==> src/rtl/stage_memory_pkg.sv <==
// Shared definitions for the memory pipeline stage: access widths,
// exception causes, FSM states and the alignment rule.
package stage_memory_pkg;

    // Access width encodings carried on mem_width (3 is treated as word).
    localparam logic [1:0] MEMW_BYTE = 2'd0;
    localparam logic [1:0] MEMW_HALF = 2'd1;
    localparam logic [1:0] MEMW_WORD = 2'd2;

    // Exception cause encodings reported on exc_cause.
    localparam logic [1:0] EXC_LOAD_MISALIGN   = 2'd0;
    localparam logic [1:0] EXC_STORE_MISALIGN  = 2'd1;
    localparam logic [1:0] EXC_TARGET_MISALIGN = 2'd2;
    localparam logic [1:0] EXC_BUS_ERR         = 2'd3;

    // Bus transfer state: either free or waiting for dmem_ack.
    typedef enum logic {
        MST_IDLE = 1'b0,
        MST_BUSY = 1'b1
    } mem_state_t;

    // A half access needs an even address, a word (or the reserved
    // width) needs both low bits clear; bytes are always aligned.
    function automatic logic is_misaligned(input logic [1:0] width,
                                           input logic [1:0] addr_lo);
        logic result;
        result = 1'b0;
        case (width)
            MEMW_BYTE: result = 1'b0;
            MEMW_HALF: result = addr_lo[0];
            default:   result = |addr_lo;
        endcase
        return result;
    endfunction

endpackage

==> src/rtl/stage_memory_mem_align.sv <==
// Combinational byte-lane logic: store data replication and strobes,
// load lane extraction with sign/zero extension, and the misalign flag.
module mem_align
    import stage_memory_pkg::*;
#(
    parameter int CHECK_ALIGN = 1
) (
    input  logic [1:0]  i_addr_lo,
    input  logic [1:0]  i_width,
    input  logic        i_extend,
    input  logic [31:0] i_store_data,
    input  logic [31:0] i_rdata,
    output logic [31:0] o_wdata,
    output logic [3:0]  o_wstrb,
    output logic [31:0] o_load_data,
    output logic        o_misaligned
);

    logic [31:0] w_shifted;

    // Misalignment is only reported when alignment checking is enabled;
    // otherwise the low address bits are used as-is by the lane logic.
    assign o_misaligned = (CHECK_ALIGN != 0) && is_misaligned(i_width, i_addr_lo);

    // The addressed byte is moved down to bit 0 before truncation.
    assign w_shifted = i_rdata >> {i_addr_lo, 3'b000};

    // Replicate store data across all lanes and select lanes by strobe.
    always_comb begin
        o_wdata = i_store_data;
        o_wstrb = 4'b1111;
        case (i_width)
            MEMW_BYTE: begin
                o_wdata = {4{i_store_data[7:0]}};
                o_wstrb = 4'b0001 << i_addr_lo;
            end
            MEMW_HALF: begin
                o_wdata = {2{i_store_data[15:0]}};
                o_wstrb = 4'b0011 << i_addr_lo;
            end
            default: begin
                o_wdata = i_store_data;
                o_wstrb = 4'b1111;
            end
        endcase
    end

    // Truncate the shifted read data to the access width and extend.
    always_comb begin
        o_load_data = w_shifted;
        case (i_width)
            MEMW_BYTE: o_load_data = {{24{i_extend & w_shifted[7]}}, w_shifted[7:0]};
            MEMW_HALF: o_load_data = {{16{i_extend & w_shifted[15]}}, w_shifted[15:0]};
            default:   o_load_data = w_shifted;
        endcase
    end

endmodule

==> src/rtl/stage_memory.sv <==
// Memory pipeline stage: issues data-memory transfers over a req/ack bus,
// resolves branches and jumps into a redirect, raises misalignment and
// bus-error exceptions, and presents registered results to writeback.
module stage_memory
    import stage_memory_pkg::*;
#(
    parameter int CHECK_ALIGN = 1
) (
    input  logic        clk,
    input  logic        reset_n,
    input  logic        mem_valid,
    input  logic [31:0] mem_pc,
    input  logic [31:0] mem_data0,
    input  logic [31:0] mem_data1,
    input  logic        mem_read,
    input  logic        mem_write,
    input  logic        mem_extend,
    input  logic [1:0]  mem_width,
    input  logic        mem_jmp,
    input  logic        mem_br,
    input  logic        mem_br_inv,
    input  logic [4:0]  wb_reg,
    output logic        mem_stall,
    output logic        dmem_req,
    output logic        dmem_we,
    output logic [31:0] dmem_addr,
    output logic [31:0] dmem_wdata,
    output logic [3:0]  dmem_wstrb,
    input  logic        dmem_ack,
    input  logic [31:0] dmem_rdata,
    input  logic        dmem_err,
    output logic        br_taken,
    output logic [31:0] br_target,
    output logic        wb_valid,
    output logic [4:0]  wb_reg_r,
    output logic [31:0] wb_data,
    output logic        exc_valid,
    output logic [1:0]  exc_cause,
    output logic [31:0] exc_pc
);

    mem_state_t  r_state;
    mem_state_t  r_state_next;

    // Context of the outstanding transfer, captured when it is issued.
    logic        r_is_load;
    logic [1:0]  r_addr_lo;
    logic [1:0]  r_width;
    logic        r_extend;
    logic [31:0] r_pc;
    logic [4:0]  r_rd;

    logic        w_access;
    logic        w_misaligned;
    logic        w_taken;
    logic        w_target_mis;
    logic        w_issue;
    logic        w_ack_done;
    logic        w_misalign_exc;
    logic        w_retire;
    logic [1:0]  w_align_lo;
    logic [1:0]  w_align_width;
    logic        w_align_extend;
    logic [31:0] w_wdata;
    logic [3:0]  w_wstrb;
    logic [31:0] w_load_data;

    assign w_access     = mem_valid & (mem_read | mem_write);
    assign w_taken      = mem_jmp | (mem_br & (mem_data0[0] ^ mem_br_inv));
    assign w_target_mis = (CHECK_ALIGN != 0) && (mem_data1[1:0] != 2'b00);

    // While idle the lane logic looks at the incoming instruction; while
    // busy it uses the captured context so the load result does not depend
    // on execute holding its registers.
    assign w_align_lo     = (r_state == MST_BUSY) ? r_addr_lo : mem_data0[1:0];
    assign w_align_width  = (r_state == MST_BUSY) ? r_width   : mem_width;
    assign w_align_extend = (r_state == MST_BUSY) ? r_extend  : mem_extend;

    mem_align #(
        .CHECK_ALIGN (CHECK_ALIGN)
    ) u_align (
        .i_addr_lo    (w_align_lo),
        .i_width      (w_align_width),
        .i_extend     (w_align_extend),
        .i_store_data (mem_data1),
        .i_rdata      (dmem_rdata),
        .o_wdata      (w_wdata),
        .o_wstrb      (w_wstrb),
        .o_load_data  (w_load_data),
        .o_misaligned (w_misaligned)
    );

    // State register; reset abandons any transfer in flight.
    always_ff @(posedge clk) begin
        if (!reset_n) begin
            r_state <= MST_IDLE;
        end else begin
            r_state <= r_state_next;
        end
    end

    // Next state, stall back to execute and the per-cycle action strobes.
    always_comb begin
        r_state_next   = r_state;
        mem_stall      = 1'b0;
        w_issue        = 1'b0;
        w_ack_done     = 1'b0;
        w_misalign_exc = 1'b0;
        w_retire       = 1'b0;
        case (r_state)
            MST_IDLE: begin
                if (w_access) begin
                    if (w_misaligned) begin
                        w_misalign_exc = 1'b1;
                    end else begin
                        w_issue      = 1'b1;
                        mem_stall    = 1'b1;
                        r_state_next = MST_BUSY;
                    end
                end else if (mem_valid) begin
                    w_retire = 1'b1;
                end
            end
            MST_BUSY: begin
                if (dmem_ack) begin
                    w_ack_done   = 1'b1;
                    r_state_next = MST_IDLE;
                end else begin
                    mem_stall = 1'b1;
                end
            end
            default: r_state_next = MST_IDLE;
        endcase
    end

    // Bus request registers and transfer context; held stable while busy.
    always_ff @(posedge clk) begin
        if (!reset_n) begin
            dmem_req   <= 1'b0;
            dmem_we    <= 1'b0;
            dmem_addr  <= 32'd0;
            dmem_wdata <= 32'd0;
            dmem_wstrb <= 4'd0;
            r_is_load  <= 1'b0;
            r_addr_lo  <= 2'd0;
            r_width    <= 2'd0;
            r_extend   <= 1'b0;
            r_pc       <= 32'd0;
            r_rd       <= 5'd0;
        end else if (w_issue) begin
            dmem_req   <= 1'b1;
            dmem_we    <= mem_write;
            dmem_addr  <= {mem_data0[31:2], 2'b00};
            dmem_wdata <= w_wdata;
            dmem_wstrb <= mem_write ? w_wstrb : 4'b0000;
            r_is_load  <= mem_read;
            r_addr_lo  <= mem_data0[1:0];
            r_width    <= mem_width;
            r_extend   <= mem_extend;
            r_pc       <= mem_pc;
            r_rd       <= wb_reg;
        end else if (w_ack_done) begin
            dmem_req <= 1'b0;
            dmem_we  <= 1'b0;
        end
    end

    // Writeback, redirect and exception outputs; the valid flags are
    // single-cycle pulses that drop unless something retires again.
    always_ff @(posedge clk) begin
        if (!reset_n) begin
            br_taken  <= 1'b0;
            br_target <= 32'd0;
            wb_valid  <= 1'b0;
            wb_reg_r  <= 5'd0;
            wb_data   <= 32'd0;
            exc_valid <= 1'b0;
            exc_cause <= 2'd0;
            exc_pc    <= 32'd0;
        end else begin
            br_taken  <= 1'b0;
            wb_valid  <= 1'b0;
            exc_valid <= 1'b0;
            if (w_ack_done) begin
                if (dmem_err) begin
                    exc_valid <= 1'b1;
                    exc_cause <= EXC_BUS_ERR;
                    exc_pc    <= r_pc;
                end else if (r_is_load) begin
                    wb_valid <= 1'b1;
                    wb_data  <= w_load_data;
                    wb_reg_r <= r_rd;
                end
            end
            if (w_misalign_exc) begin
                exc_valid <= 1'b1;
                exc_cause <= mem_read ? EXC_LOAD_MISALIGN : EXC_STORE_MISALIGN;
                exc_pc    <= mem_pc;
            end
            if (w_retire) begin
                if (w_taken && w_target_mis) begin
                    // A bad target is reported instead of redirecting, and
                    // the instruction produces no writeback.
                    exc_valid <= 1'b1;
                    exc_cause <= EXC_TARGET_MISALIGN;
                    exc_pc    <= mem_pc;
                end else begin
                    wb_valid <= ~mem_br;
                    wb_data  <= mem_data0;
                    wb_reg_r <= wb_reg;
                    if (w_taken) begin
                        br_taken  <= 1'b1;
                        br_target <= mem_data1;
                    end
                end
            end
        end
    end

endmodule
==> config.mk <==
export PLATFORM = ihp-sg13g2
export DESIGN_NAME = stage_memory
export DESIGN_NICKNAME = d
export VERILOG_FILES = /design/src/rtl/stage_memory_pkg.sv /design/src/rtl/stage_memory_mem_align.sv /design/src/rtl/stage_memory.sv
export SDC_FILE = /design/constraint.sdc
export NUM_CORES = 1
export LEC_CHECK = 0
export ABC_AREA = 1
export BUFFER_PORTS_ARGS = -buffer_cell sg13g2_buf_2
export CAP_MARGIN = 10
export CORE_ASPECT_RATIO = 0.8
export CORE_MARGIN = 30
export CORE_UTILIZATION = 49
export DETAILED_ROUTE_END_ITERATION = 8
export GPL_TIMING_DRIVEN = 0
export HOLD_SLACK_MARGIN = 0.12
export PLACE_DENSITY = 0.77
export REMOVE_ABC_BUFFERS = 1
export SKIP_LAST_GASP = 1
export SLEW_MARGIN = 20
export SYNTH_ARGS = -nofsm -noshare
export SYNTH_HDL_FRONTEND = slang
export SYNTH_SLANG_ARGS = --single-unit
==> constraint.sdc <==
create_clock -name clk -period 1.2 [get_ports clk]
set_clock_uncertainty 0.05 [all_clocks]
set_input_delay 0.06 -clock clk [delete_from_list [all_inputs] [get_ports clk]]
set_output_delay 0.06 -clock clk [all_outputs]
set_load 0.01 [all_outputs]
==> ihp-sg13g2_excerpts/config.mk <==
# Some lines of ihp-sg13g2/config.mk
# A value set with ?= is a default, which the design's own settings replace.
export DONT_USE_CELLS += \
sg13g2_lgcp_1 \
sg13g2_sighold \
sg13g2_slgcp_1 \
sg13g2_dfrbp_2
export CORE_MARGIN ?= 17.5
export PLACE_DENSITY ?= 0.65
export MIN_ROUTING_LAYER    ?= Metal2
export MAX_ROUTING_LAYER    ?= Metal5
==> ihp-sg13g2_excerpts/tech.lef <==
# Some lines of ihp-sg13g2/lef/sg13g2_tech.lef
LAYER Metal1
  TYPE ROUTING ;
  DIRECTION HORIZONTAL ;
  PITCH 0.42 ;
  WIDTH 0.16 ;
END Metal1
LAYER Metal2
  TYPE ROUTING ;
  DIRECTION VERTICAL ;
  PITCH 0.48 ;
  WIDTH 0.20 ;
END Metal2
LAYER Metal3
  TYPE ROUTING ;
  DIRECTION HORIZONTAL ;
  PITCH 0.42 ;
  WIDTH 0.20 ;
END Metal3
LAYER Metal4
  TYPE ROUTING ;
  DIRECTION VERTICAL ;
  PITCH 0.48 ;
  WIDTH 0.20 ;
END Metal4
LAYER Metal5
  TYPE ROUTING ;
  DIRECTION HORIZONTAL ;
  PITCH 0.42 ;
  WIDTH 0.20 ;
END Metal5
# Some lines of ihp-sg13g2/lef/sg13g2_stdcell.lef
SITE CoreSite
  CLASS CORE ;
  SIZE 0.48 BY 3.78 ;
END CoreSite
==> ihp-sg13g2_excerpts/setRC.tcl <==
# Some lines of ihp-sg13g2/setRC.tcl
# kohm/um and pF/um, for estimates until the routed wires are extracted.
set_layer_rc -layer Metal2 -resistance 2.53519E-03 -capacitance 1.69121E-04
set_layer_rc -layer Metal3 -resistance 1.54329E-03 -capacitance 1.82832E-04
set_layer_rc -layer Metal4 -resistance 6.31424E-04 -capacitance 1.66454E-04
set_layer_rc -layer Metal5 -resistance 6.84051E-04 -capacitance 8.57431E-05
set_wire_rc -signal -resistance 2.07259E-03 -capacitance 1.73072E-04
set_wire_rc -clock -resistance 2.48603E-03 -capacitance 1.44812E-04
==> ihp-sg13g2_excerpts/cells.lib <==
/* Excerpt of the cell library that the flow read, with its values unchanged. Cells: for some kinds
   of gate, the type with the most total area after synthesis of run 1. Some cells of the worst
   setup path after synthesis of run 1 are included. Some of that path's arcs have their delay
   table, with only the index points near the path's slews and loads. Further tables are examples,
   with their first few index points only. Other cells, attributes and tables are omitted. */
/* ihp-sg13g2/lib/sg13g2_stdcell_typ_1p20V_25C.lib */
library (sg13g2_stdcell_typ_1p20V_25C) {
  delay_model : table_lookup;
  capacitive_load_unit (1,pf);
  leakage_power_unit : "1pW";
  time_unit : "1ns";
  voltage_unit : "1V";
  nom_temperature : 25;
  nom_voltage : 1.2;
  operating_conditions (sg13g2_stdcell_typ_1p20V_25C) {
    process : 1;
    temperature : 25;
    voltage : 1.2;
  }
  lu_table_template (TIMING_DELAY_7x7ds1) {
    variable_1 : input_net_transition;
    variable_2 : total_output_net_capacitance;
  }
  power_lut_template (passive_POWER_7x1ds1) {
    variable_1 : input_transition_time;
  }
  cell (sg13g2_a21oi_1) {
    area : 9.072;
    cell_leakage_power : 114.477;
    pin (Y) {
      direction : "output";
      function : "!((A1*A2)+B1)";
      max_capacitance : 0.3;
    }
    pin (A1) {
      direction : "input";
      capacitance : 0.00301392;
    }
    pin (A2) {
      direction : "input";
      capacitance : 0.00304949;
    }
    pin (B1) {
      direction : "input";
      capacitance : 0.00287829;
    }
  }
  cell (sg13g2_buf_2) {
    area : 9.072;
    pin (X) {
      direction : "output";
      function : "A";
      max_capacitance : 0.6;
      timing () {
        related_pin : "A";
        timing_sense : positive_unate;
        timing_type : combinational;
        cell_fall (TIMING_DELAY_7x7ds1) {
          index_1 ("0.0186, 0.0966");
          index_2 ("0.001, 0.0468");
          values ( \
            "0.0610477, 0.122568", \
            "0.0973287, 0.160149" \
          );
        }
      }
    }
    pin (A) {
      direction : "input";
      capacitance : 0.00261926;
    }
  }
  cell (sg13g2_buf_8) {
    area : 23.5872;
    pin (X) {
      direction : "output";
      function : "A";
      max_capacitance : 2.4;
      timing () {
        related_pin : "A";
        timing_sense : positive_unate;
        timing_type : combinational;
        cell_fall (TIMING_DELAY_7x7ds1) {
          index_1 ("0.0966, 0.174, 0.3294");
          index_2 ("0.001, 0.1872");
          values ( \
            "0.100198, 0.166951", \
            "0.124937, 0.193854", \
            "0.160674, 0.234479" \
          );
        }
      }
    }
    pin (A) {
      direction : "input";
      capacitance : 0.00856578;
    }
  }
  cell (sg13g2_dfrbpq_1) {
    area : 48.9888;
    cell_leakage_power : 510.516;
    pin (Q) {
      direction : "output";
      function : "IQ";
      max_capacitance : 0.3;
      timing () {
        related_pin : "CLK";
        timing_sense : non_unate;
        timing_type : rising_edge;
        cell_rise (TIMING_DELAY_7x7ds1) {
          index_1 ("0.0186, 0.0966");
          index_2 ("0.001, 0.0234, 0.039");
          values ( \
            "0.156312, 0.221556, 0.264872", \
            "0.193883, 0.259702, 0.303134" \
          );
        }
      }
    }
    pin (CLK) {
      direction : "input";
      capacitance : 0.00276968;
      internal_power () {
        rise_power (passive_POWER_7x1ds1) {
          index_1 ("0.0186, 0.0966");
          values ( \
            "0.0110468, 0.0106605" \
          );
        }
      }
    }
    pin (D) {
      direction : "input";
      capacitance : 0.00141962;
    }
    pin (RESET_B) {
      direction : "input";
      capacitance : 0.00508666;
    }
    ff (IQ,IQN) {
      clear : "RESET_B'";
      clocked_on : "CLK";
      next_state : "D";
    }
  }
  cell (sg13g2_inv_1) {
    area : 5.4432;
    cell_leakage_power : 63.0032;
    pin (Y) {
      direction : "output";
      function : "!(A)";
      max_capacitance : 0.3;
    }
    pin (A) {
      direction : "input";
      capacitance : 0.00286745;
    }
  }
  cell (sg13g2_nand2_1) {
    area : 7.2576;
    cell_leakage_power : 81.2456;
    pin (Y) {
      direction : "output";
      function : "!(A*B)";
      max_capacitance : 0.3;
    }
    pin (A) {
      direction : "input";
      capacitance : 0.00288593;
    }
    pin (B) {
      direction : "input";
      capacitance : 0.00297812;
    }
  }
  cell (sg13g2_nand2b_1) {
    area : 9.072;
    pin (Y) {
      direction : "output";
      function : "!(!A_N*B)";
      max_capacitance : 0.3;
      timing () {
        related_pin : "A_N";
        timing_sense : positive_unate;
        timing_type : combinational;
        cell_fall (TIMING_DELAY_7x7ds1) {
          index_1 ("0.0186, 0.0966, 0.174");
          index_2 ("0.001, 0.0234, 0.039");
          values ( \
            "0.0626503, 0.158686, 0.222765", \
            "0.0948581, 0.191487, 0.25572", \
            "0.11484, 0.211766, 0.276001" \
          );
        }
      }
    }
    pin (A_N) {
      direction : "input";
      capacitance : 0.00224218;
    }
    pin (B) {
      direction : "input";
      capacitance : 0.00302537;
    }
  }
  cell (sg13g2_nor2_2) {
    area : 10.8864;
    pin (Y) {
      direction : "output";
      function : "!(A+B)";
      max_capacitance : 0.3;
      timing () {
        related_pin : "B";
        timing_sense : negative_unate;
        timing_type : combinational;
        cell_fall (TIMING_DELAY_7x7ds1) {
          index_1 ("0.0186, 0.0966, 0.174");
          index_2 ("0.001, 0.0234");
          values ( \
            "0.0197571, 0.0476104", \
            "0.0386333, 0.0870498", \
            "0.0485818, 0.112864" \
          );
        }
      }
    }
    pin (A) {
      direction : "input";
      capacitance : 0.00580332;
    }
    pin (B) {
      direction : "input";
      capacitance : 0.00560432;
    }
  }
  cell (sg13g2_nor3_2) {
    area : 16.3296;
    pin (Y) {
      direction : "output";
      function : "!(A+B+C)";
      max_capacitance : 0.6;
      timing () {
        related_pin : "B";
        timing_sense : negative_unate;
        timing_type : combinational;
        cell_rise (TIMING_DELAY_7x7ds1) {
          index_1 ("0.0186, 0.0966");
          index_2 ("0.001, 0.0468");
          values ( \
            "0.0646975, 0.269395", \
            "0.0892436, 0.298488" \
          );
        }
      }
    }
    pin (A) {
      direction : "input";
      capacitance : 0.00575969;
    }
    pin (B) {
      direction : "input";
      capacitance : 0.0057518;
    }
    pin (C) {
      direction : "input";
      capacitance : 0.00557185;
    }
  }
  cell (sg13g2_o21ai_1) {
    area : 9.072;
    cell_leakage_power : 126.64;
    pin (Y) {
      direction : "output";
      function : "!((A1+A2)*B1)";
      max_capacitance : 0.3;
      timing () {
        related_pin : "A1";
        timing_sense : negative_unate;
        timing_type : combinational;
        cell_rise (TIMING_DELAY_7x7ds1) {
          index_1 ("0.0186, 0.0966, 0.174");
          index_2 ("0.001, 0.0234, 0.039");
          values ( \
            "0.0668415, 0.223627, 0.330984", \
            "0.0953483, 0.256032, 0.363672", \
            "0.113884, 0.283765, 0.391799" \
          );
        }
      }
    }
    pin (A1) {
      direction : "input";
      capacitance : 0.00337155;
    }
    pin (A2) {
      direction : "input";
      capacitance : 0.0033406;
    }
    pin (B1) {
      direction : "input";
      capacitance : 0.00320963;
    }
  }
}
== The excerpt's cells in the synthesized netlist of run 1 ==
Instances and area
  dfrbpq_1: number 218, total area 10679.6 um2
  a21oi_1: number 250, total area 2268.0 um2
  o21ai_1: number 181, total area 1642.0 um2
  nand2_1: number 104, total area 754.8 um2
  inv_1: number 135, total area 734.8 um2
  nor3_2: number 29, total area 473.6 um2
  buf_2: number 29, total area 263.1 um2
  buf_8: number 11, total area 259.5 um2
  nand2b_1: number 15, total area 136.1 um2
  nor2_2: number 4, total area 43.5 um2
  other types (18): number 334, total area 3022.2 um2
  total: number 1310, total area 20277.2 um2

== Slew, load and delay along the worst setup path after synthesis of run 1 ==
No wires, ideal clock.
Launch
  path kind: register to register
  launch clock arrival: 0.0000 ns
Arcs
  dfrbpq_1: pins CLK to Q, edges rise to rise, input slew 0.0000 ns, fanout 3, load capacitance 0.0176 pF, cell delay 0.1956 ns
  buf_8: pins A to X, edges rise to rise, input slew 0.0808 ns, fanout 10, load capacitance 0.0428 pF, cell delay 0.1026 ns
  nor2_2: pins B to Y, edges rise to fall, input slew 0.0371 ns, fanout 2, load capacitance 0.0077 pF, cell delay 0.0340 ns
  nand2b_1: pins A_N to Y, edges fall to fall, input slew 0.0228 ns, fanout 1, load capacitance 0.0026 pF, cell delay 0.0711 ns
  buf_2: pins A to X, edges fall to fall, input slew 0.0313 ns, fanout 6, load capacitance 0.0170 pF, cell delay 0.0884 ns
  o21ai_1: pins A1 to Y, edges fall to rise, input slew 0.0392 ns, fanout 2, load capacitance 0.0086 pF, cell delay 0.1279 ns
  nand3_1: pins A to Y, edges rise to fall, input slew 0.1314 ns, fanout 1, load capacitance 0.0084 pF, cell delay 0.1285 ns
  buf_8: pins A to X, edges fall to fall, input slew 0.1089 ns, fanout 9, load capacitance 0.0284 pF, cell delay 0.1140 ns
  nand2_2: pins A to Y, edges fall to rise, input slew 0.0293 ns, fanout 6, load capacitance 0.0351 pF, cell delay 0.0748 ns
  buf_8: pins A to X, edges rise to rise, input slew 0.0920 ns, fanout 10, load capacitance 0.0583 pF, cell delay 0.1142 ns
  nor2b_2: pins A to Y, edges rise to fall, input slew 0.0448 ns, fanout 1, load capacitance 0.0058 pF, cell delay 0.0333 ns
  nor3_2: pins B to Y, edges fall to rise, input slew 0.0276 ns, fanout 1, load capacitance 0.0014 pF, cell delay 0.0694 ns
At the end point
  arrival: 1.1538 ns
  data required time: 1.0219 ns
  setup slack: -0.1318 ns

==> results of run 1 <==
-- what timing repair did --
action	4_1_cts	5_1_grt
hold buffers	131	0
endpoints found under the hold margin	215	0
endpoints found under the setup margin	219	219
pin swaps	77	84
setup buffers	110	73
gates resized for setup	384	147
-- tightest hold or removal path, delay by kind of cell --
kind	cells	cell delay, ns
buffers and inverters	3	0.24
and+or+nand+nor	2	0.10
AOI/OAI and AO/OA	1	0.06
-- cell usage after synthesis, drive strengths merged --
| library cell | number | area [µm²] |
|---|---|---|
| a22oi | 15 | 163 |
| tielo | 1 | 7.26 |
| nand2 | 111 | 831 |
| buf | 107 | 1100 |
| dfrbpq | 218 | 10700 |
| nand3 | 54 | 490 |
| tiehi | 1 | 7.26 |
| a21oi | 253 | 2310 |
| nand3b | 1 | 12.7 |
| and3 | 7 | 88.9 |
| inv | 140 | 778 |
| a221oi | 1 | 14.5 |
| nor2 | 96 | 711 |
| o21ai | 181 | 1640 |
| and2 | 5 | 45.4 |
| nand2b | 15 | 136 |
| nor2b | 70 | 744 |
| nor3 | 34 | 519 |
-- registers in the layout, indices dropped and copies added, names as in the netlist, 2 cells and up --
name / count
r_rd: 5
r_addr_lo: 2
wb_reg_r: 5
dmem_addr: 30
r_pc: 32
dmem_wstrb: 4
wb_data: 32
br_target: 32
exc_pc: 32
r_width: 2
dmem_wdata: 32
exc_cause: 2
-- how the worst min path moves through the flow --
stage                  startpoint                         end  slack (ns)  cells after the start
CTS                     mem_write      wb_data[12]$_SDFF_PN0_        0.11                      6
finish                  mem_write      wb_data[12]$_SDFF_PN0_        0.14                      6
detailed placement  mem_data1[19]  br_target[19]$_SDFFE_PN0P_        0.19                      3
global placement       mem_pc[31]       exc_pc[31]$_SDFF_PN0_        0.18                      3
global route        dmem_rdata[0]       wb_data[0]$_SDFF_PN0_        0.14                      6
floorplan                 reset_n  br_target[10]$_SDFFE_PN0P_         0.1                      2
-- layer usage --
layer	global-route usage (%)	share of wire, %	routed length, µm	vias to the layer above
Metal3	18.3	41	28900	726
Metal4	0.322	6.9	4890	15
Metal5	0	0.25	176	-
Metal2	32.1	52	37200	6101
Metal1	-	-	-	6111
-- power breakdown --
group | internal [mW] | switching (mW) | total, mW
Sequential | 10.6 | 0.177 | 10.7
Combinational | 2.09 | 1.84 | 3.93
Clock | 3.80 | 2.18 | 5.98
Total | 16.5 | 4.19 | 20.6
-- cell type report --
cell class	instances	area share [%]
Clock buffer	34	4.29
Inverter	140	2.53
Multi-Input combinational cell	843	24.1
Sequential cell	218	32.0
Tie cell	220	4.78
Timing Repair Buffer	759	32.4
-- cells by family after synthesis --
logic type / synth area share (%)
AOI/OAI and AO/OA: 20.4
buffers and inverters: 9.24
DFF: 52.7
other: 0.0716
and+or+nand+nor: 17.6
==> results_dict.tcl, run 1 <==
set metrics [dict create \
    antenna_found_initial 0 \
    critical_path_arrival_ns 1.85 \
    cp.required_ns 1.33 \
    first_iter_violations 1065 \
    clk_pin_slew_ns 0.03 \
    ant_nets 0 \
    die_area_um2 69500 \
    io_pins 323 \
    grt-ovfl-total 0 \
    dp_slack_ns -2.24 \
    violations "negative setup slack" \
    max_stage_delay_ns 0.22 \
    finalCritPeriodShare_pct 143 \
    ys_seq_elements 218 \
    utilization_pct 81.1 \
    tightest_slew_ns 0.294 \
    crit_type "flip-flop to flip-flop" \
    setup_tns_ns -81.09 \
    rsz0062_at_grt "yes" \
    worst_hold_slack_ns 0.142 \
    cp_num_cells 17 \
    drv_fanout 0 \
    die_w_um 287 \
    critPathSlowestCell "dfrbpq_2" \
    diodes 0 \
    drtPass1Iterations 5 \
    core-area_um2 41200 \
    cts_inserted_buffers 33 \
    dp_cells 1904 \
    dpl_cell_area_um2 24900 \
    r2r_start "r_state$_SDFF_PN0_" \
    grt_max_degree 9 \
    reg2reg_depth 17 \
    fp-row-count 48 \
    relSlewSlack_pct 88.3 \
    layout.nets 2361 \
    fmaxAchievable_mhz 582 \
    setup_viol 219 \
    layout_common_cells "343 x buf_2, 226 x a21oi_1, 218 x tiehi" \
    drv_cap 0 \
    layout_commonest_cell "buf_2" \
    clock-sinks 218 \
    register_area_um2 10700 \
    endpoint "wb_data[23]$_SDFF_PN0_" \
    stdcell_area_um2 33400 \
    cpMostUsedCell "buf_1" \
    hold_viol 0 \
    clockBufferDepth 3 \
    synth_cell_types 28 \
    route.detailed.drc 0 \
    crit_fanout 6 \
    multi_input_area_um2 8030 \
    finalWirelength_mm 71.2 \
    routed_via_density 5.85 \
    synthCells 1310 \
    ys_seq_area_share_pct 52.7 \
    critPathLaunch "r_state$_SDFF_PN0_" \
    dp_hpwl_mm 47.7 \
    ir_drop_mv 14.7 \
    synth.cell_area_um2 20300 \
    yosys_warnings 1 \
    drive_above_1_share_pct 30.1 \
    clk_latency_ns 0.31 \
    nFillCells 1415 \
    hp-class "input pin to flip-flop" \
    post-route-min-period_ns 1.72 \
    cp-end-kind "flip-flop" \
    synthToLayoutAreaGrowth_pct 64.7 \
    ctsRootBufferMaster "buf_8" \
    h-tree-depth 2 \
    portBuffers 320 \
    grt_first_pass_wirelength_mm 97.6 \
    gr-usage-all-layers_pct 12.3 \
    gp_congestion 0.617 \
    n_tap_cell 0 \
    cp_top_family "buffers and inverters" \
    status "finished with violations" \
    layoutNonFillerInstCount 2214 \
    path_cells "buf_8 -> inv_8 -> nand2_2 -> buf_8 -> nand2_2 -> buf_8 -> buf_16 -> nand2b_1 -> buf_1 -> buf_1 -> buf_1 -> buf_1 -> buf_1 -> buf_1 -> nand3_1 -> nor2b_2 -> nor2b_1" \
    vias 13000 \
    reg2reg_to "wb_data[23]$_SDFF_PN0_" \
    fp.dieH_um 242 \
    cts_tree "done" \
    slew_violations 0 \
    powerDensity_nw_per_um2 618 \
    critPathBufInv 11 \
    avgSynthCellArea_um2 15.5 \
    r2r_slack_ns -0.52 \
    grt_pass1_vias 12400 \
    critPathLaunchType "flip-flop" \
    initial_core_util_pct 49.2 \
    setup_ws_ns -0.517 \
    wire_per_inst_um 32.1 \
    p_total_mw 20.6 \
    p_leak_nw 867 \
]
Power figures use the tool's default switching activity.
==> inputs of run 2 (changes only) <==
--- a/config.mk
+++ b/config.mk
@@ -10,11 +10,12 @@
 export CAP_MARGIN = 10
 export CORE_ASPECT_RATIO = 0.8
 export CORE_MARGIN = 30
-export CORE_UTILIZATION = 49
+export CORE_UTILIZATION = 50
+export CTS_BUF_LIST = sg13g2_buf_8
 export DETAILED_ROUTE_END_ITERATION = 8
 export GPL_TIMING_DRIVEN = 0
 export HOLD_SLACK_MARGIN = 0.12
-export PLACE_DENSITY = 0.77
+export PLACE_DENSITY = 0.78
 export REMOVE_ABC_BUFFERS = 1
 export SKIP_LAST_GASP = 1
 export SLEW_MARGIN = 20
==> run 2 against run 1 <==
Against the previous run: the run still ends with negative setup slack unresolved; clock power is 34% lower; total power down 11%; sequential share of layout area increased by 1.5 points; via count shrank 3.8%; cell area fell by 4.4%; largest cell class is now flip-flops and latches; largest power group unchanged; highest routed layer unchanged.
==> results_dict.tcl, run 2 (synthesis results as in run 1) <==
set metrics [dict create \
    ir_drop_mv 10.8 \
    finalCritPeriodShare_pct 142 \
    tightest_slew_ns 0.261 \
    nFillCells 1508 \
    fp.dieH_um 240 \
    reg2reg_depth 14 \
    cp.required_ns 1.30 \
    wire_per_inst_um 30.8 \
    grt_pass1_vias 12200 \
    gp_congestion 0.595 \
    crit_fanout 7 \
    critPathLaunch "r_state$_SDFF_PN0_" \
    fp-row-count 47 \
    first_iter_violations 865 \
    layout_common_cells "345 x buf_2, 231 x a21oi_1, 218 x tiehi" \
    path_cells "buf_8 -> inv_8 -> buf_1 -> a21oi_2 -> buf_4 -> o21ai_1 -> nand2_2 -> nand2_2 -> buf_8 -> buf_16 -> buf_16 -> nor2_2 -> nand2_1 -> a21oi_2" \
    worst_hold_slack_ns 0.0946 \
    routed_via_density 5.74 \
    synthToLayoutAreaGrowth_pct 57.5 \
    setup_ws_ns -0.504 \
    rsz0062_at_grt "yes" \
    register_area_um2 10700 \
    hp-class "input pin to flip-flop" \
    p_total_mw 18.4 \
    drv_fanout 0 \
    critPathSlowestCell "dfrbpq_2" \
    drive_above_1_share_pct 29.6 \
    antenna_found_initial 0 \
    die_w_um 285 \
    cts_tree "done" \
    status "finished with violations" \
    cp-end-kind "flip-flop" \
    ctsRootBufferMaster "buf_8" \
    die_area_um2 68500 \
    slew_violations 0 \
    io_pins 323 \
    reg2reg_to "dmem_wstrb[0]$_SDFFE_PN0P_" \
    setup_viol 219 \
    gr-usage-all-layers_pct 12.1 \
    relSlewSlack_pct 89.6 \
    hold_depth 5 \
    layout.nets 2319 \
    n_tap_cell 0 \
    whs_endpoint "wb_data[7]$_SDFF_PN0_" \
    fmaxAchievable_mhz 587 \
    hold_buffers 124 \
    diodes 0 \
    layout_commonest_cell "buf_2" \
    portBuffers 320 \
    p_leak_nw 821 \
    grt-ovfl-total 0 \
    vias 12500 \
    multi_input_area_um2 7910 \
    layoutNonFillerInstCount 2172 \
    cts_inserted_buffers 33 \
    hold_viol 0 \
    route.detailed.drc 0 \
    drtPass1Iterations 4 \
    r2r_start "r_state$_SDFF_PN0_" \
    initial_core_util_pct 50.8 \
    drv_cap 0 \
    powerDensity_nw_per_um2 577 \
    clockBufferDepth 3 \
    grt_max_degree 9 \
    crit_type "flip-flop to flip-flop" \
    grt_first_pass_wirelength_mm 95.2 \
    post-route-min-period_ns 1.70 \
    h-tree-depth 2 \
    clk_pin_slew_ns 0.04 \
    utilization_pct 80.0 \
    critPathLaunchType "flip-flop" \
    dp_hpwl_mm 47.5 \
    clk_latency_ns 0.28 \
    clock-sinks 218 \
    finalWirelength_mm 66.9 \
    ant_nets 0 \
    violations "negative setup slack" \
    max_stage_delay_ns 0.21 \
    r2r_slack_ns -0.50 \
    dp_cells 1900 \
    critical_path_arrival_ns 1.80 \
    holdCritStartpoint "dmem_err" \
    core-area_um2 39900 \
]
## run 2: cell count changes in the layout (fill, tap and decap cells not counted), sizes merged
cell         change
dlygate4sd3      -7
buf             -36
inv              +1
## run 2: area by class of cell
cell class              instances  area share [%]
multi-input cells             843            24.8
clock inverters                 1          0.0568
clock buffers                  33            2.44
flip-flops and latches        218            33.4
tie cells                     220            5.00
repair buffers                717            31.7
inverters                     140            2.58
## run 2: worst max-delay path by stage
stage	endpoint	slack, ns	depth (start not counted)
3_5_place_dp	exc_pc[31]$_SDFF_PN0_	-1.89	17
2_1_floorplan	dmem_wdata[0]$_SDFFE_PN0P_	-2.28	10
4_1_cts	mem_stall	-0.48	15
3_3_place_gp	dmem_wdata[3]$_SDFFE_PN0P_	-3.71	10
5_1_grt	dmem_wstrb[0]$_SDFFE_PN0P_	-0.59	14
6_report	dmem_wstrb[0]$_SDFFE_PN0P_	-0.50	14
## run 2: worst max-delay path: cells and delay by family (launching register included)
kind | cells | cell delay [ns]
AO/OA/AOI/OAI | 3 | 0.31
AND/OR/NAND/NOR | 4 | 0.40
flip-flops | 1 | 0.21
buffers and inverters | 7 | 0.61
## run 2: metrics by stage
step / TNS [ns] / setup WS, ns / area, µm²
after CTS: -87.24 / -0.481 / 31200
after floorplan: -382.81 / -2.28 / 20800
after global routing: -107.90 / -0.591 / 31900
final: -89.71 / -0.504 / 31900
after global placement: -682.22 / -3.71 / 23700
after detailed placement: -310.56 / -1.89 / 24800
## run 2: what timing repair did
item                                    in CTS  in global routing
hold endpoints to repair                   214                  2
endpoints found under the setup margin     219                219
gates resized for setup                    360                 94
pin swaps                                   69                 46
setup buffers                               97                 26
## run 2: routing by layer
layer	routed length [µm]	global-route usage [%]	part of all wire, %	vias to the layer above
Metal3	27200	17.9	41	629
Metal4	4620	1.11	6.9	11
Metal5	157	0.0653	0.23	-
Metal1	-	-	-	6027
Metal2	34900	30.8	52	5797
## run 2: power breakdown
group | internal, mW | switching (mW) | total, mW
combinational | 2.00 | 1.76 | 3.77
clock | 2.05 | 1.89 | 3.94
sequential | 10.5 | 0.170 | 10.7
==> inputs of run 3 (changes only) <==
--- a/config.mk
+++ b/config.mk
@@ -8,13 +8,14 @@
 export ABC_AREA = 1
 export BUFFER_PORTS_ARGS = -buffer_cell sg13g2_buf_2
 export CAP_MARGIN = 10
-export CORE_ASPECT_RATIO = 0.8
+export CORE_ASPECT_RATIO = 0.9
 export CORE_MARGIN = 30
 export CORE_UTILIZATION = 50
 export CTS_BUF_LIST = sg13g2_buf_8
 export DETAILED_ROUTE_END_ITERATION = 8
 export GPL_TIMING_DRIVEN = 0
 export HOLD_SLACK_MARGIN = 0.12
+export MAX_ROUTING_LAYER = Metal4
 export PLACE_DENSITY = 0.78
 export REMOVE_ABC_BUFFERS = 1
 export SKIP_LAST_GASP = 1
==> run 3 against run 2 <==
Against the previous run: the run still ends with negative setup slack unresolved; register-to-register slack gained 0.02 ns; via count rose by 0.90%; worst setup slack better by 0.020 ns; count of clock-buffer cells in the layout stayed put; critical endpoint is now dmem_wstrb[3]$_SDFFE_PN0P_; largest cell class unchanged; highest routed layer is now Metal4.
==> results_dict.tcl, run 3 (synthesis results as in run 1) <==
set metrics [dict create \
    status "finished with violations" \
    violations "negative setup slack" \
    layout_commonest_cell "buf_2" \
    hold_viol 0 \
    fmaxAchievable_mhz 594 \
    critPathSlowestCell "dfrbpq_2" \
    drtPass1Iterations 5 \
    stdcell_area_um2 32200 \
    p_leak_nw 840 \
    relSlewSlack_pct 85.6 \
    path_cells "buf_8 -> inv_8 -> nand2_2 -> buf_8 -> nand2_2 -> buf_8 -> inv_8 -> buf_8 -> o21ai_1 -> nand2_2 -> nand2_2 -> buf_8 -> buf_16 -> buf_16 -> nor2_2 -> nand2_1 -> a21oi_1" \
    route.detailed.drc 0 \
    nFillCells 1394 \
    gr-usage-all-layers_pct 16.4 \
    crit_type "flip-flop to flip-flop" \
    post-route-min-period_ns 1.68 \
    core-area_um2 40000 \
    register_area_um2 10700 \
    initial_core_util_pct 50.7 \
    slew_violations 0 \
    drv_fanout 0 \
    portBuffers 320 \
    cts_inserted_buffers 33 \
    grt_max_degree 9 \
    wire_per_inst_um 31.5 \
    cpMostUsedCell "buf_8" \
    clk_latency_ns 0.27 \
    max_stage_delay_ns 0.21 \
    critPathBufInv 9 \
    drive_above_1_share_pct 30.2 \
    hp-class "input pin to flip-flop" \
    first_iter_violations 1065 \
    finalCritPeriodShare_pct 140 \
    clk_pin_slew_ns 0.04 \
    critPathLaunchType "flip-flop" \
    layout.nets 2318 \
    dpl_cell_area_um2 24900 \
    tightest_slew_ns 0.362 \
    hold_buffers 127 \
    die_area_um2 68400 \
    antenna_found_initial 0 \
    powerDensity_nw_per_um2 571 \
    setup_viol 219 \
    fp.dieH_um 251 \
    vias 12600 \
    routed_via_density 5.79 \
    r2r_slack_ns -0.48 \
    rsz0062_at_grt "yes" \
    n_tap_cell 0 \
    dp_hpwl_mm 46.9 \
    drv_cap 0 \
    synthToLayoutAreaGrowth_pct 58.9 \
    cp_top_family "buffers and inverters" \
    cts_tree "done" \
    cp.required_ns 1.29 \
    finalWirelength_mm 68.5 \
    io_pins 323 \
    grt_first_pass_wirelength_mm 92.6 \
    p_total_mw 18.4 \
    diodes 0 \
    h-tree-depth 2 \
    multi_input_area_um2 8030 \
    setup_ws_ns -0.483 \
    cp-end-kind "flip-flop" \
    die_w_um 272 \
    clockBufferDepth 3 \
    gp_congestion 0.750 \
    ant_nets 0 \
    grt_pass1_vias 12100 \
    crit_fanout 8 \
    critical_path_arrival_ns 1.77 \
    ctsRootBufferMaster "buf_8" \
    layout_common_cells "342 x buf_2, 218 x a21oi_1, 218 x tiehi" \
    ir_drop_mv 18.2 \
    grt-ovfl-total 0 \
    clock-sinks 218 \
    fp-row-count 50 \
]
==> run 3: layout make-up <==
| class | count | share of cell area (%) |
|---|---|---|
| clock buffers | 33 | 2.42 |
| clock inverters | 1 | 0.0563 |
| inverters | 140 | 2.65 |
| multi-input cells | 843 | 24.9 |
| flip-flops and latches | 218 | 33.2 |
| tie cells | 220 | 4.96 |
| repair buffers | 716 | 31.8 |
==> run 3: worst register-to-register path, stage by stage, from the launching register on <==
cell	delay [ns]
dfrbpq_2	0.21
buf_8	0.10
inv_8	0.03
nand2_2	0.04
buf_8	0.07
nand2_2	0.06
buf_8	0.09
inv_8	0.03
buf_8	0.06
o21ai_1	0.08
nand2_2	0.06
nand2_2	0.08
buf_8	0.11
buf_16	0.08
buf_16	0.08
nor2_2	0.15
nand2_1	0.10
a21oi_1	0.08
==> run 3: what timing repair did <==
| action | in CTS | in global routing |
|---|---|---|
| setup buffers | 49 | 83 |
| gates resized for setup | 313 | 198 |
| pin swaps | 59 | 66 |
| setup endpoints to repair | 219 | 219 |
| hold endpoints to repair | 215 | 3 |
==> run 3: layer usage <==
metal   vias up  track usage [%]  wire [µm]
Metal1     6041                -          -
Metal4        0            0.560       4330
Metal3      569             17.7      27700
Metal2     5966             30.6      36400
Metal5        -                -          0
==> run 3: per-stage QoR <==
step	worst slack, ns	setup TNS (ns)	std cells	hold WS [ns]	util, %
6_report	-0.483	-77.20	2171	0.0289	80.5
5_1_grt	-0.606	-98.63	2171	0.0212	80.5
4_1_cts	-0.449	-69.27	2105	-0.00212	75.2
3_5_place_dp	-2.05	-322.25	1907	0.187	62.2
3_3_place_gp	-3.66	-673.63	1741	0.181	59.2
2_1_floorplan	-2.28	-382.81	1421	0.0971	-
==> run 3: power by group <==
group	switching, mW	total [mW]	internal (mW)
sequential	0.176	10.7	10.5
clock	1.88	3.93	2.05
combinational	1.78	3.75	1.96
total	3.84	18.4	14.6
==> run 3: final timing paths <==
check,start,endpoint,cells after the start
worst min register to register,br_target[0]$_SDFFE_PN0P_,br_target[0]$_SDFFE_PN0P_,1
worst min-delay path,dmem_err,exc_valid$_SDFF_PN0_,4
worst max-delay path,r_state$_SDFF_PN0_,dmem_wstrb[3]$_SDFFE_PN0P_,17
worst max register to register,r_state$_SDFF_PN0_,dmem_wstrb[3]$_SDFFE_PN0P_,17
